<file path="config.mk">
export PLATFORM = asap7
export DESIGN_NAME = pipe_front_regs_flat
export DESIGN_NICKNAME = d
export VERILOG_FILES = /design/src/rtl/pipe_front_regs_if.sv /design/src/rtl/pipe_front_regs.sv /design/src/flat_wrapper.sv
export SDC_FILE = /design/constraint.sdc
export NUM_CORES = 1
export LEC_CHECK = 0
export BUFFER_PORTS_ARGS = -buffer_cell BUFx2_ASAP7_75t_R
export CORE_UTILIZATION = 57
export CORNER = BC
export DETAILED_ROUTE_END_ITERATION = 8
export PLACE_DENSITY = 0.88
export SLEW_MARGIN = 20
export SYNTH_ARGS = -nofsm -noshare
export SYNTH_HDL_FRONTEND = slang
export SYNTH_SLANG_ARGS = --single-unit
</file>
<file path="constraint.sdc">
# times in ps, capacitances in fF
create_clock -name clk -period 335 [get_ports clk]
set_input_delay 33.5 -clock clk [delete_from_list [all_inputs] [get_ports clk]]
set_output_delay 33.5 -clock clk [all_outputs]
set_load 1 [all_outputs]
</file>
<file path="src/rtl/pipe_front_regs_if.sv">
// pipe_front_regs_if: control/data bundle between the hazard unit, fetch and the front-end register bank.
//   instr_in, redirect_target          : fetched word and branch/jump target
//   stall_flush_IR2, stall_flush_IR3   : per-stage stall/flush control words
//   PC_stall, PC2_stall                : hold fetch PC / hold PC2
//   pc_out, pc2, ir2, pc3, ir3         : fetch address and stage PC/instruction registers
//   valid2, valid3                     : stage holds a real (non-bubble) instruction
//   stall_cnt, flush_cnt               : saturating event counters
//   stall_timeout, protocol_err        : sticky debug flags
// master = control/fetch side, slave = register bank.
interface pipe_front_regs_if #(
    parameter int XLEN  = 32,
    parameter int CNT_W = 16
);
    logic [XLEN-1:0]  instr_in;
    logic [XLEN-1:0]  redirect_target;
    logic [1:0]       stall_flush_IR2;
    logic             stall_flush_IR3;
    logic             PC_stall;
    logic             PC2_stall;
    logic [XLEN-1:0]  pc_out;
    logic [XLEN-1:0]  pc2;
    logic [XLEN-1:0]  ir2;
    logic [XLEN-1:0]  pc3;
    logic [XLEN-1:0]  ir3;
    logic             valid2;
    logic             valid3;
    logic [CNT_W-1:0] stall_cnt;
    logic [CNT_W-1:0] flush_cnt;
    logic             stall_timeout;
    logic             protocol_err;

    modport master (
        output instr_in, redirect_target, stall_flush_IR2, stall_flush_IR3, PC_stall, PC2_stall,
        input  pc_out, pc2, ir2, pc3, ir3, valid2, valid3, stall_cnt, flush_cnt, stall_timeout, protocol_err
    );

    modport slave (
        input  instr_in, redirect_target, stall_flush_IR2, stall_flush_IR3, PC_stall, PC2_stall,
        output pc_out, pc2, ir2, pc3, ir3, valid2, valid3, stall_cnt, flush_cnt, stall_timeout, protocol_err
    );
endinterface

</file>
<file path="src/rtl/pipe_front_regs.sv">
// pipe_front_regs: fetch PC, IF/ID and ID/EX registers driven by the stall/flush control word.
//   clk    : rising-edge clock
//   rst_n  : synchronous active-low reset
//   bus    : pipe_front_regs_if.slave (controls in; PC/IR stages, counters and flags out)
module pipe_front_regs #(
    parameter int              XLEN      = 32,
    parameter logic [XLEN-1:0] RESET_PC  = '0,
    parameter logic [XLEN-1:0] NOP_WORD  = '0,
    parameter int              PC_INC    = 4,
    parameter int              CNT_W     = 16,
    parameter int              MAX_STALL = 8
) (
    input logic              clk,
    input logic              rst_n,
    pipe_front_regs_if.slave bus
);
    localparam int RUN_W = $clog2(MAX_STALL + 1);

    logic [XLEN-1:0]  pc_q, pc_d, pc2_q, pc2_d, ir2_q, ir2_d, pc3_q, pc3_d, ir3_q, ir3_d;
    logic             v2_q, v2_d, v3_q, v3_d, tmo_q, tmo_d, perr_q, perr_d;
    logic [CNT_W-1:0] stall_cnt_q, stall_cnt_d, flush_cnt_q, flush_cnt_d;
    logic [RUN_W-1:0] run_q, run_d;
    logic             adv, flush, hold, stall;

    always_comb begin
        adv         = bus.stall_flush_IR2 == 2'b00;
        flush       = bus.stall_flush_IR2 == 2'b01;
        stall       = bus.stall_flush_IR2 == 2'b10;
        // the illegal code 11 behaves as a hold for the stage and the watchdog
        hold        = bus.stall_flush_IR2[1];
        pc_d        = flush ? bus.redirect_target : bus.PC_stall ? pc_q : pc_q + XLEN'(PC_INC);
        ir2_d       = flush ? NOP_WORD : adv ? bus.instr_in : ir2_q;
        v2_d        = flush ? 1'b0 : adv ? 1'b1 : v2_q;
        pc2_d       = flush ? '0 : (adv && !bus.PC2_stall) ? pc_q : pc2_q;
        // ID/EX always sees pre-edge IF/ID contents
        ir3_d       = bus.stall_flush_IR3 ? NOP_WORD : ir2_q;
        pc3_d       = bus.stall_flush_IR3 ? '0 : pc2_q;
        v3_d        = bus.stall_flush_IR3 ? 1'b0 : v2_q;
        stall_cnt_d = (stall && !(&stall_cnt_q)) ? stall_cnt_q + CNT_W'(1) : stall_cnt_q;
        flush_cnt_d = (flush && !(&flush_cnt_q)) ? flush_cnt_q + CNT_W'(1) : flush_cnt_q;
        run_d       = !hold ? '0 : (run_q == RUN_W'(MAX_STALL)) ? run_q : run_q + RUN_W'(1);
        // trips on the same edge that completes the MAX_STALL-th hold
        tmo_d       = tmo_q | (run_d == RUN_W'(MAX_STALL));
        perr_d      = perr_q | (bus.stall_flush_IR2 == 2'b11) | (adv & bus.PC_stall) | (stall & !bus.PC_stall);
    end

    always_ff @(posedge clk) begin
        if (!rst_n) begin
            pc_q        <= RESET_PC;
            pc2_q       <= '0;
            ir2_q       <= NOP_WORD;
            v2_q        <= 1'b0;
            pc3_q       <= '0;
            ir3_q       <= NOP_WORD;
            v3_q        <= 1'b0;
            stall_cnt_q <= '0;
            flush_cnt_q <= '0;
            run_q       <= '0;
            tmo_q       <= 1'b0;
            perr_q      <= 1'b0;
        end else begin
            pc_q        <= pc_d;
            pc2_q       <= pc2_d;
            ir2_q       <= ir2_d;
            v2_q        <= v2_d;
            pc3_q       <= pc3_d;
            ir3_q       <= ir3_d;
            v3_q        <= v3_d;
            stall_cnt_q <= stall_cnt_d;
            flush_cnt_q <= flush_cnt_d;
            run_q       <= run_d;
            tmo_q       <= tmo_d;
            perr_q      <= perr_d;
        end
    end

    assign bus.pc_out        = pc_q;
    assign bus.pc2           = pc2_q;
    assign bus.ir2           = ir2_q;
    assign bus.valid2        = v2_q;
    assign bus.pc3           = pc3_q;
    assign bus.ir3           = ir3_q;
    assign bus.valid3        = v3_q;
    assign bus.stall_cnt     = stall_cnt_q;
    assign bus.flush_cnt     = flush_cnt_q;
    assign bus.stall_timeout = tmo_q;
    assign bus.protocol_err  = perr_q;
endmodule
</file>
<file path="src/flat_wrapper.sv">
// flat-port wrapper written by rule: the top's interface ports become plain ports
module pipe_front_regs_flat 
#(
    parameter int              XLEN      = 32,
    parameter logic [XLEN-1:0] RESET_PC  = '0,
    parameter logic [XLEN-1:0] NOP_WORD  = '0,
    parameter int              PC_INC    = 4,
    parameter int              CNT_W     = 16,
    parameter int              MAX_STALL = 8
)
  (clk, rst_n, bus_instr_in, bus_redirect_target, bus_stall_flush_IR2, bus_stall_flush_IR3, bus_PC_stall, bus_PC2_stall, bus_pc_out, bus_pc2, bus_ir2, bus_pc3, bus_ir3, bus_valid2, bus_valid3, bus_stall_cnt, bus_flush_cnt, bus_stall_timeout, bus_protocol_err);
  pipe_front_regs_if #(.XLEN(XLEN), .CNT_W(CNT_W)) bus_i ();
  input logic clk;
  input logic rst_n;
  input wire logic [$bits(bus_i.instr_in)-1:0] bus_instr_in;
  input wire logic [$bits(bus_i.redirect_target)-1:0] bus_redirect_target;
  input wire logic [$bits(bus_i.stall_flush_IR2)-1:0] bus_stall_flush_IR2;
  input wire logic [$bits(bus_i.stall_flush_IR3)-1:0] bus_stall_flush_IR3;
  input wire logic [$bits(bus_i.PC_stall)-1:0] bus_PC_stall;
  input wire logic [$bits(bus_i.PC2_stall)-1:0] bus_PC2_stall;
  output wire logic [$bits(bus_i.pc_out)-1:0] bus_pc_out;
  output wire logic [$bits(bus_i.pc2)-1:0] bus_pc2;
  output wire logic [$bits(bus_i.ir2)-1:0] bus_ir2;
  output wire logic [$bits(bus_i.pc3)-1:0] bus_pc3;
  output wire logic [$bits(bus_i.ir3)-1:0] bus_ir3;
  output wire logic [$bits(bus_i.valid2)-1:0] bus_valid2;
  output wire logic [$bits(bus_i.valid3)-1:0] bus_valid3;
  output wire logic [$bits(bus_i.stall_cnt)-1:0] bus_stall_cnt;
  output wire logic [$bits(bus_i.flush_cnt)-1:0] bus_flush_cnt;
  output wire logic [$bits(bus_i.stall_timeout)-1:0] bus_stall_timeout;
  output wire logic [$bits(bus_i.protocol_err)-1:0] bus_protocol_err;
  assign bus_i.instr_in = bus_instr_in;
  assign bus_i.redirect_target = bus_redirect_target;
  assign bus_i.stall_flush_IR2 = bus_stall_flush_IR2;
  assign bus_i.stall_flush_IR3 = bus_stall_flush_IR3;
  assign bus_i.PC_stall = bus_PC_stall;
  assign bus_i.PC2_stall = bus_PC2_stall;
  assign bus_pc_out = bus_i.pc_out;
  assign bus_pc2 = bus_i.pc2;
  assign bus_ir2 = bus_i.ir2;
  assign bus_pc3 = bus_i.pc3;
  assign bus_ir3 = bus_i.ir3;
  assign bus_valid2 = bus_i.valid2;
  assign bus_valid3 = bus_i.valid3;
  assign bus_stall_cnt = bus_i.stall_cnt;
  assign bus_flush_cnt = bus_i.flush_cnt;
  assign bus_stall_timeout = bus_i.stall_timeout;
  assign bus_protocol_err = bus_i.protocol_err;
  pipe_front_regs #(.XLEN(XLEN), .RESET_PC(RESET_PC), .NOP_WORD(NOP_WORD), .PC_INC(PC_INC), .CNT_W(CNT_W), .MAX_STALL(MAX_STALL)) u_core (.clk(clk), .rst_n(rst_n), .bus(bus_i));
endmodule
</file>
Word-level counts from Yosys, hierarchy flattened:

Index checks and enable logic that the tools add are counted.
W data, S select, Z words.

* bitwise gates (word level): 7
* reductions and logical operators: 12
* eq/ne operators: 6
* muxes and demuxes: 4
* add/subtract/negate cells: 4

Operators by type and width (number)
* $mux W32: 2
* $add A16 B1 Y16 const B: 2
* $add A32 B3 Y32 const B: 1
* $reduce_and A16 Y1: 2
* $eq A4 B4 Y1 const B: 2
* $mux W4: 2
* $add A4 B1 Y4 const B: 1
* $eq A2 B2 Y1 const B: 2
* $logic_not A1 Y1: 4
* $or A1 B1 Y1: 4
* $reduce_or A2 Y1: 2
* $logic_and A1 B1 Y1: 3
* $and A1 B1 Y1: 2
* $eq A2 B1 Y1 const B: 1
* $logic_not A2 Y1: 1
* $ne A2 B1 Y1 const B: 1
* $not A1 Y1: 1

* input port bits: 71
* register bits: 200
* output and inout port bits: 196
* logic and storage cells: 45

Depth between registers and ports, before layout:

Gate-level depths: netlist (run 1).

* depth after elaboration: 5
* depth in mapped cells: 8
* mapped depth without buffers: 5

Worst setup path before layout (run 1):

OpenSTA, ideal clock, no wires.

* path kind: reg2reg
* from: register u_core.pc_q[2], in the netlist u_core.bus.pc_out[2]
* to: register u_core.pc_q[26], in the netlist u_core.bus.pc_out[26]
* library setup time: 9.1 ps
* setup slack: 111.4 ps
* stages on the path, launching flop included: 7
* clock period less this slack: 223.6 ps
* data required time: 325.9 ps
* path buffers: 1
* arrival time: 214.5 ps
* path through: DFFHQNx1 OR4x2 OR4x1 BUFx6f OR4x2 OA21x2 AO221x2

* cells in the longest elaborated chain, start to end: 3

RTL lines
* start: declaration: RTL line pipe_front_regs.sv:19 `logic [XLEN-1:0] pc_q, pc_d, pc2_q, pc2_d, ir2_q, ir2_d, pc3_q, pc3_d, ir3_q, ir3_d;`
* start signal: assignment: RTL line pipe_front_regs.sv:62 `pc_q <= pc_d;`
* $add A32 B3 Y32: RTL line pipe_front_regs.sv:31 `pc_d = flush ? bus.redirect_target : bus.PC_stall ? pc_q : pc_q + XLEN'(PC_INC);`
* $mux W32 (2 in a row): RTL line pipe_front_regs.sv:31

Every way passes these cells. The select of a mux whose other input is x is not followed.
A chain may end at the register's enable or synchronous reset.

Worst setup path after layout (run 1):

Same ends and word-level chain as after synthesis.

==> run_results.csv, run 1 <==
group,metric,value,unit
outcome,status,"finished clean",
critical_path,cpMostUsedCell,"OR4x2",
floorplanning,initial_utilization,0.582,
clocking,cts-root-buf,"BUFx4",
timing,setup_viol,0,
finish,area_delta_synth_final,27.1,%
critical_path,cp-start-kind,"register",
global_route,grtUsagem2,0.258,
global_route,grt_max_degree,75,
timing,period_minus_slack,242,ps
critical_path,crit_buf_inv,0,
placement,placedCellCount,1270,
finish,antenna_cells,0,
clocking,clockBufferDepth,2,
critical_path,timing.rr.start,"u_core.bus.pc_out[2]",
detailed_routing,avgViaCountPerCell,6.91,
pwr,p_per_area,12900,mW/mm^2
timing,tightestPinTransition,184,ps
critical_path,worst_setup_path_end_kind,"register",
clocking,cts_buffers,17,
pwr,max-vdd-ir-drop,5630,uV
global_route,grt_overflow,0,
yosys,yosysTopAreaCellShare,0.482,
pwr,clkPwrFrac,0.404,
pwr,leakagePower,96.9,nW
yosys,synth-main-ff-cell,"DFFHQNx1",
clocking,htree_levels,4,
pwr,p_switching,0.000526,W
pwr,p_comb_frac,0.111,
finish,n_fill_cell,888,
yosys,synth.distinct_cells,30,
placement,gp_congestion,0.584,
pwr,internal_power,0.00146,W
critical_path,reg2reg_to,"u_core.bus.pc_out[26]",
critical_path,cp_max_fo,8,
global_route,grtUsagem4,0.0438,
global_route,use_m3,0.238,
placement,portBuffers,266,
pwr,seq_power_share,0.485,
yosys,seq_area_frac_synth,0.482,
clocking,insertion_delay,64,ps
floorplanning,dieArea,275,sq um
placement,dp_hpwl,1.98,mm
critical_path,endpoint,"u_core.bus.pc_out[26]",
clocking,clk_pin_slew,16,ps
global_route,grt_use_total,0.119,
timing,timing.final.ws_setup,93.1,ps
critical_path,cp_top_family,"simple AND/OR/NAND/NOR gates",
global_route,busiest_layer,"M2",
critical_path,slowest_delay,52,ps
timing,rsz0062_at_grt,"no",
job,maxCapViolations,0,
yosys,synth.avg_cell_area,0.127,sq um
clocking,cts_tree,"done",
pwr,p_sw_frac,0.265,
floorplanning,die_w,16.6,microns
yosys,postSynthCellCount,952,
timing,hold_violations,0,
critical_path,worst_path_max_delay_cell,"DFFHQNx1",
critical_path,crit_arrival,302,ps
timing,relSlewSlack,0.424,
placement,pre_cts_slack,84.9,ps
placement,placed_area,140,sq um
yosys,synth_warnings,1,
critical_path,worstSetupPathDepth,5,
yosys,yosys-top-cells-count,"INVx1 (203), DFFHQNx1 (200), AND3x1 (102), OA211x2 (82), NAND2x1 (75)",
critical_path,startpoint,"u_core.bus.pc_out[2]",
yosys,synthArstFlopShare,0,
timing,fin_setup_tns,0,ps
detailed_routing,routed_wl,2.88,mm
timing,skew,4.80,ps
clocking,ctsResizeCount,0,
finish,instances_no_fill,1399,
yosys,synth_area_leader_cell,"DFFHQNx1",
global_route,grt_pass1_vias,8654,
detailed_routing,drtIter0Drc,222,
critical_path,path_cells,"OR4x2, OR4x1, OR4x2, OA21x2, AO221x2",
detailed_routing,drc,0,
detailed_routing,ant_nets,0,
detailed_routing,vias,9669,
floorplanning,ios,267,
worst_hold_path,hold_class,"primary input to register",
yosys,synth_area_leaders,"DFFHQNx1 (48%), OA211x2 (7.9%), AND3x1 (7.4%), INVx1 (7.3%), NAND2x1 (5.4%)",
finish,fin_nets,1351,
clocking,clkSinkCount,200,
detailed_routing,drt_first_pass_iters,4,
yosys,ys_ff_latch,200,
yosys,post-synth-top-count-cell,"INVx1",
yosys,netlist_area,121,sq um
finish,drive_above_1_share,0.434,
floorplanning,num_rows,53,
timing,fmax,4.13,GHz
critical_path,reg2reg_slack,93,ps
yosys,syn_nets,1023,
timing,finalMaxSlewViolations,0,
finish,fin_area,154,sq um
floorplanning,coreArea,208,sq um
critical_path,worst_r2r_path_depth,5,
detailed_routing,wire_per_inst,2.06,microns
timing,fin_crit_sh,0.722,
critical_path,critical_path_required,395,ps
global_route,grt_pass1_wl,4.30,mm
floorplanning,die_h,16.6,microns
critical_path,path_class,"register to register",
-- worst min-delay path, delay by kind of cell --
family                 cells  cell delay [ps]
AOI/OAI and AO/OA          1               11
buffers and inverters      1               11
and+or+nand+nor            2               24
-- per-stage QoR --
stage | total power [W] | util | hold WS [ps]
CTS | 0.00197 | 0.730 | 0.0443
floorplan | 0.00112 | - | 37.2
finish | 0.00198 | 0.740 | 2.79
global route | 0.00202 | 0.740 | 0.0176
global placement | 0.00118 | 0.672 | 39.2
detailed placement | 0.00118 | 0.672 | 39.2
-- power groups by stage --
stage               clock network, W  logic (W)  registers, W
floorplan                          0   0.000135      0.000987
global placement                   0   0.000188      0.000991
detailed placement                 0   0.000190      0.000991
CTS                         0.000803   0.000209      0.000962
global route                0.000831   0.000228      0.000962
finish                      0.000802   0.000220      0.000961
-- state kept, by name (all words and copies together), names as in the netlist --
name                      flops
u_core.bus.ir3               32
u_core.bus.stall_timeout      1
u_core.bus.pc3               32
u_core.run_q                  4
u_core.bus.valid2             1
u_core.bus.flush_cnt         16
u_core.bus.ir2               32
u_core.bus.valid3             1
u_core.bus.protocol_err       1
u_core.bus.stall_cnt         16
u_core.bus.pc2               32
u_core.bus.pc_out            32
-- cells by family (layout without fill, tap and decap cells) --
kind of cell    count (synthesis)  count (layout)  share of synthesized area
compound gates                167             167                      0.157
flops                         200             200                      0.482
buf+inv                       264             605                      0.111
xor+xnor                       17              17                     0.0225
simple gates                  304             304                      0.228
-- worst min-delay path by stage --
| stage | startpoint | endpoint | slack [ps] | depth (start not counted) |
|---|---|---|---|---|
| after floorplan | u_core.bus.flush_cnt[15] | u_core.bus.flush_cnt[15] | 37 | 1 |
| after global placement | u_core.bus.flush_cnt[15] | u_core.bus.flush_cnt[15] | 39 | 1 |
| after detailed placement | u_core.bus.flush_cnt[15] | u_core.bus.flush_cnt[15] | 39 | 1 |
| after CTS | bus_instr_in[3] | u_core.bus.ir2[3] | 0.04 | 3 |
| final | bus_redirect_target[4] | u_core.bus.pc_out[4] | 3 | 4 |
| after global routing | bus_redirect_target[14] | u_core.bus.pc_out[14] | 0.02 | 4 |
-- cell type report --
type	instances	area, sq um	area share
multi-input combinational	488	49.3	0.321
timing repair buffer	370	27.3	0.177
clock inverter	12	2.64	0.0172
sequential	200	58.3	0.379
clock buffer	20	4.36	0.0283
tap	106	3.09	0.0201
inverter	203	8.88	0.0577
-- metal layers --
metal / up-vias / part of all wire / wire (microns)
M3: 727 / 0.50 / 1440
M6: 0 / 0 / 0
M4: 175 / 0.11 / 320
M1: 3758 / - / -
M2: 5007 / 0.34 / 980
M7: - / 0 / 0
M5: 2 / 0.048 / 139
-- what timing repair did --
action | CTS | global route
hold buffers | 69 | 28
endpoints found under the hold margin | 61 | 30
setup buffers | 0 | 0
-- cell usage in the layout (no fill, tap or decap), types with 16 or more instances in the layout --
| cell type | netlist | final |
|---|---|---|
| AND2x2 | 25 | 25 |
| AND3x1 | 102 | 102 |
| AO21x1 | 20 | 20 |
| BUFx10 | 0 | 16 |
| BUFx2 | 59 | 363 |
| DFFHQNx1 | 200 | 200 |
| INVx1 | 203 | 203 |
| NAND2x1 | 75 | 75 |
| OA211x2 | 82 | 82 |
| OAI21x1 | 35 | 35 |
| OR2x2 | 17 | 17 |
| OR3x1 | 30 | 29 |
| OR4x1 | 26 | 26 |
Power figures use the tool's default switching activity.
==> run 2: changes to the inputs <==
--- a/config.mk
+++ b/config.mk
@@ -6,10 +6,10 @@
 export NUM_CORES = 1
 export LEC_CHECK = 0
 export BUFFER_PORTS_ARGS = -buffer_cell BUFx2_ASAP7_75t_R
-export CORE_UTILIZATION = 57
+export CORE_UTILIZATION = 48
 export CORNER = BC
 export DETAILED_ROUTE_END_ITERATION = 8
-export PLACE_DENSITY = 0.88
+export PLACE_DENSITY = 0.8
 export SLEW_MARGIN = 20
 export SYNTH_ARGS = -nofsm -noshare
 export SYNTH_HDL_FRONTEND = slang
==> constraint.sdc (replaced) <==
# times in ps, capacitances in fF
create_clock -name clk -period 215 [get_ports clk]
set_input_delay 21.5 -clock clk [delete_from_list [all_inputs] [get_ports clk]]
set_output_delay 21.5 -clock clk [all_outputs]
set_load 1 [all_outputs]
==> run_results.csv, run 2 (same netlist as run 1, synthesis figures left out) <==
group,metric,value,unit
outcome,status,"finished clean",
timing,rsz0062_at_grt,"no",
floorplanning,die_h,17.9,microns
clocking,clk_pin_slew,18,ps
placement,gp_congestion,0.567,
pwr,max-vdd-ir-drop,8020,uV
critical_path,path_class,"register to register",
floorplanning,ios,267,
global_route,grt_max_degree,66,
timing,period_minus_slack,208,ps
clocking,clockBufferDepth,2,
pwr,p_per_area,18900,mW/mm^2
finish,fin_nets,1468,
detailed_routing,drc,0,
finish,drive_above_1_share,0.482,
timing,skew,5.27,ps
detailed_routing,ant_nets,0,
timing,finalMaxSlewViolations,0,
clocking,cts_buffers,17,
finish,instances_no_fill,1526,
finish,fin_area,165,sq um
timing,fmax,4.80,GHz
critical_path,cp-start-kind,"register",
job,maxCapViolations,0,
detailed_routing,avgViaCountPerCell,6.63,
placement,placedCellCount,1330,
timing,setup_viol,0,
pwr,p_total,0.00311,W
timing,whs,2.80,ps
timing,tightestPinTransition,94.6,ps
finish,antenna_cells,0,
global_route,grt_use_total,0.109,
critical_path,cp_max_fo,5,
placement,dp_hpwl,2.07,mm
floorplanning,coreArea,248,sq um
clocking,cts-root-buf,"BUFx4",
pwr,leakagePower,107,nW
pwr,internal_power,0.00221,W
pwr,seq_power_share,0.478,
finish,multi_input_area,49.3,sq um
detailed_routing,drt_first_pass_iters,4,
global_route,grt_pass1_wl,4.56,mm
finish,ff_latch_area,58.3,sq um
clocking,clkSinkCount,200,
finish,n_fill_cell,1112,
timing,hold_violations,0,
floorplanning,num_rows,58,
pwr,p_switching,0.000903,W
clocking,cts_tree,"done",
critical_path,worst_setup_path_end_kind,"register",
finish,area_delta_synth_final,36.0,%
global_route,grt_pass1_vias,9213,
worst_hold_path,holdPathStages,4,
clocking,ctsResizeCount,0,
placement,portBuffers,266,
pwr,p_comb_frac,0.127,
timing,fin_setup_tns,0,ps
pwr,p_sw_frac,0.290,
detailed_routing,vias,10100,
finish,final_common_cell,"BUFx2",
clocking,htree_levels,4,
floorplanning,initial_utilization,0.488,
placement,placed_area,145,sq um
floorplanning,dieArea,320,sq um
finish,most-common-layout-cells,"BUFx2 (430), INVx1 (203), DFFHQNx1 (199)",
global_route,grt_overflow,0,
critical_path,crit_arrival,264,ps
critical_path,worst_r2r_path_depth,5,
worst_hold_path,hold_class,"primary input to register",
floorplanning,die_w,17.9,microns
detailed_routing,drtIter0Drc,322,
pwr,clkPwrFrac,0.395,
clocking,insertion_delay,67,ps
detailed_routing,routed_wl,2.94,mm
detailed_routing,wire_per_inst,1.93,microns
timing,fin_crit_sh,0.968,
timing,relSlewSlack,0.705,
critical_path,critical_path_required,271,ps
==> run 2: cell types whose count changed in the layout (fill, tap and decap cells not counted), moves of 2 or more <==
| cell | delta |
|---|---|
| BUFx2 | +67 |
| BUFx3 | +45 |
| BUFx6f | +5 |
| INVx5 | -3 |
| INVx8 | -3 |
| BUFx24 | -2 |
| CKINVDCx11 | +2 |
| CKINVDCx8 | +2 |
| INVx6 | +2 |
==> run 2: final timing paths <==
path / from / endpoint / slack, ps
worst min register to register: u_core.bus.flush_cnt[15] / u_core.bus.flush_cnt[15] / 40
worst max-delay path: u_core.bus.pc_out[13] / u_core.bus.pc_out[19] / 7
worst max register to register: u_core.bus.pc_out[13] / u_core.bus.pc_out[19] / 7
worst min-delay path: bus_stall_flush_IR3 / u_core.bus.ir3[12] / 3
==> run 2: repair_timing <==
item,in CTS,in global routing
hold endpoints to repair,77,4
hold buffers,160,4
setup endpoints to repair,0,1
setup buffers,0,0
==> run 2: layout make-up <==
cell class,instances,share of cell area
flip-flops and latches,200,0.354
multi-input cells,488,0.300
repair buffers,487,0.224
inverters,203,0.0540
clock inverters,15,0.0274
well taps,116,0.0206
clock buffers,17,0.0205
==> run 2: critical path, stage by stage (launching register included) <==
cell and delay, ps:
DFFHQNx1 49, OR5x1 37, OR4x1 39, OR4x1 33
XNOR2x2 22, OA211x2 18
==> run 2: power groups by stage <==
stage / sequential, W / clock [W] / combinational (W)
2_1_floorplan: 0.00154 / 0 / 0.000210
3_3_place_gp: 0.00154 / 0 / 0.000324
3_5_place_dp: 0.00154 / 0 / 0.000326
4_1_cts: 0.00149 / 0.00123 / 0.000391
5_1_grt: 0.00149 / 0.00127 / 0.000413
6_report: 0.00149 / 0.00123 / 0.000396
==> run 2: metrics by stage <==
| step | util | worst slack, ps |
|---|---|---|
| 6_report | 0.664 | 6.80 |
| 5_1_grt | 0.664 | 0.620 |
| 4_1_cts | 0.663 | 7.93 |
| 3_5_place_dp | 0.584 | 6.27 |
| 3_3_place_gp | 0.584 | 7.63 |
| 2_1_floorplan | - | -7.42 |
==> run 2: metal layers <==
layer	wire (microns)	vias up	global-route usage
M1	-	3992	-
M2	1050	5214	0.240
M3	1410	736	0.219
M4	343	168	0.0429
M5	130	0	0.0326
M6	0	0	0
M7	0	-	0
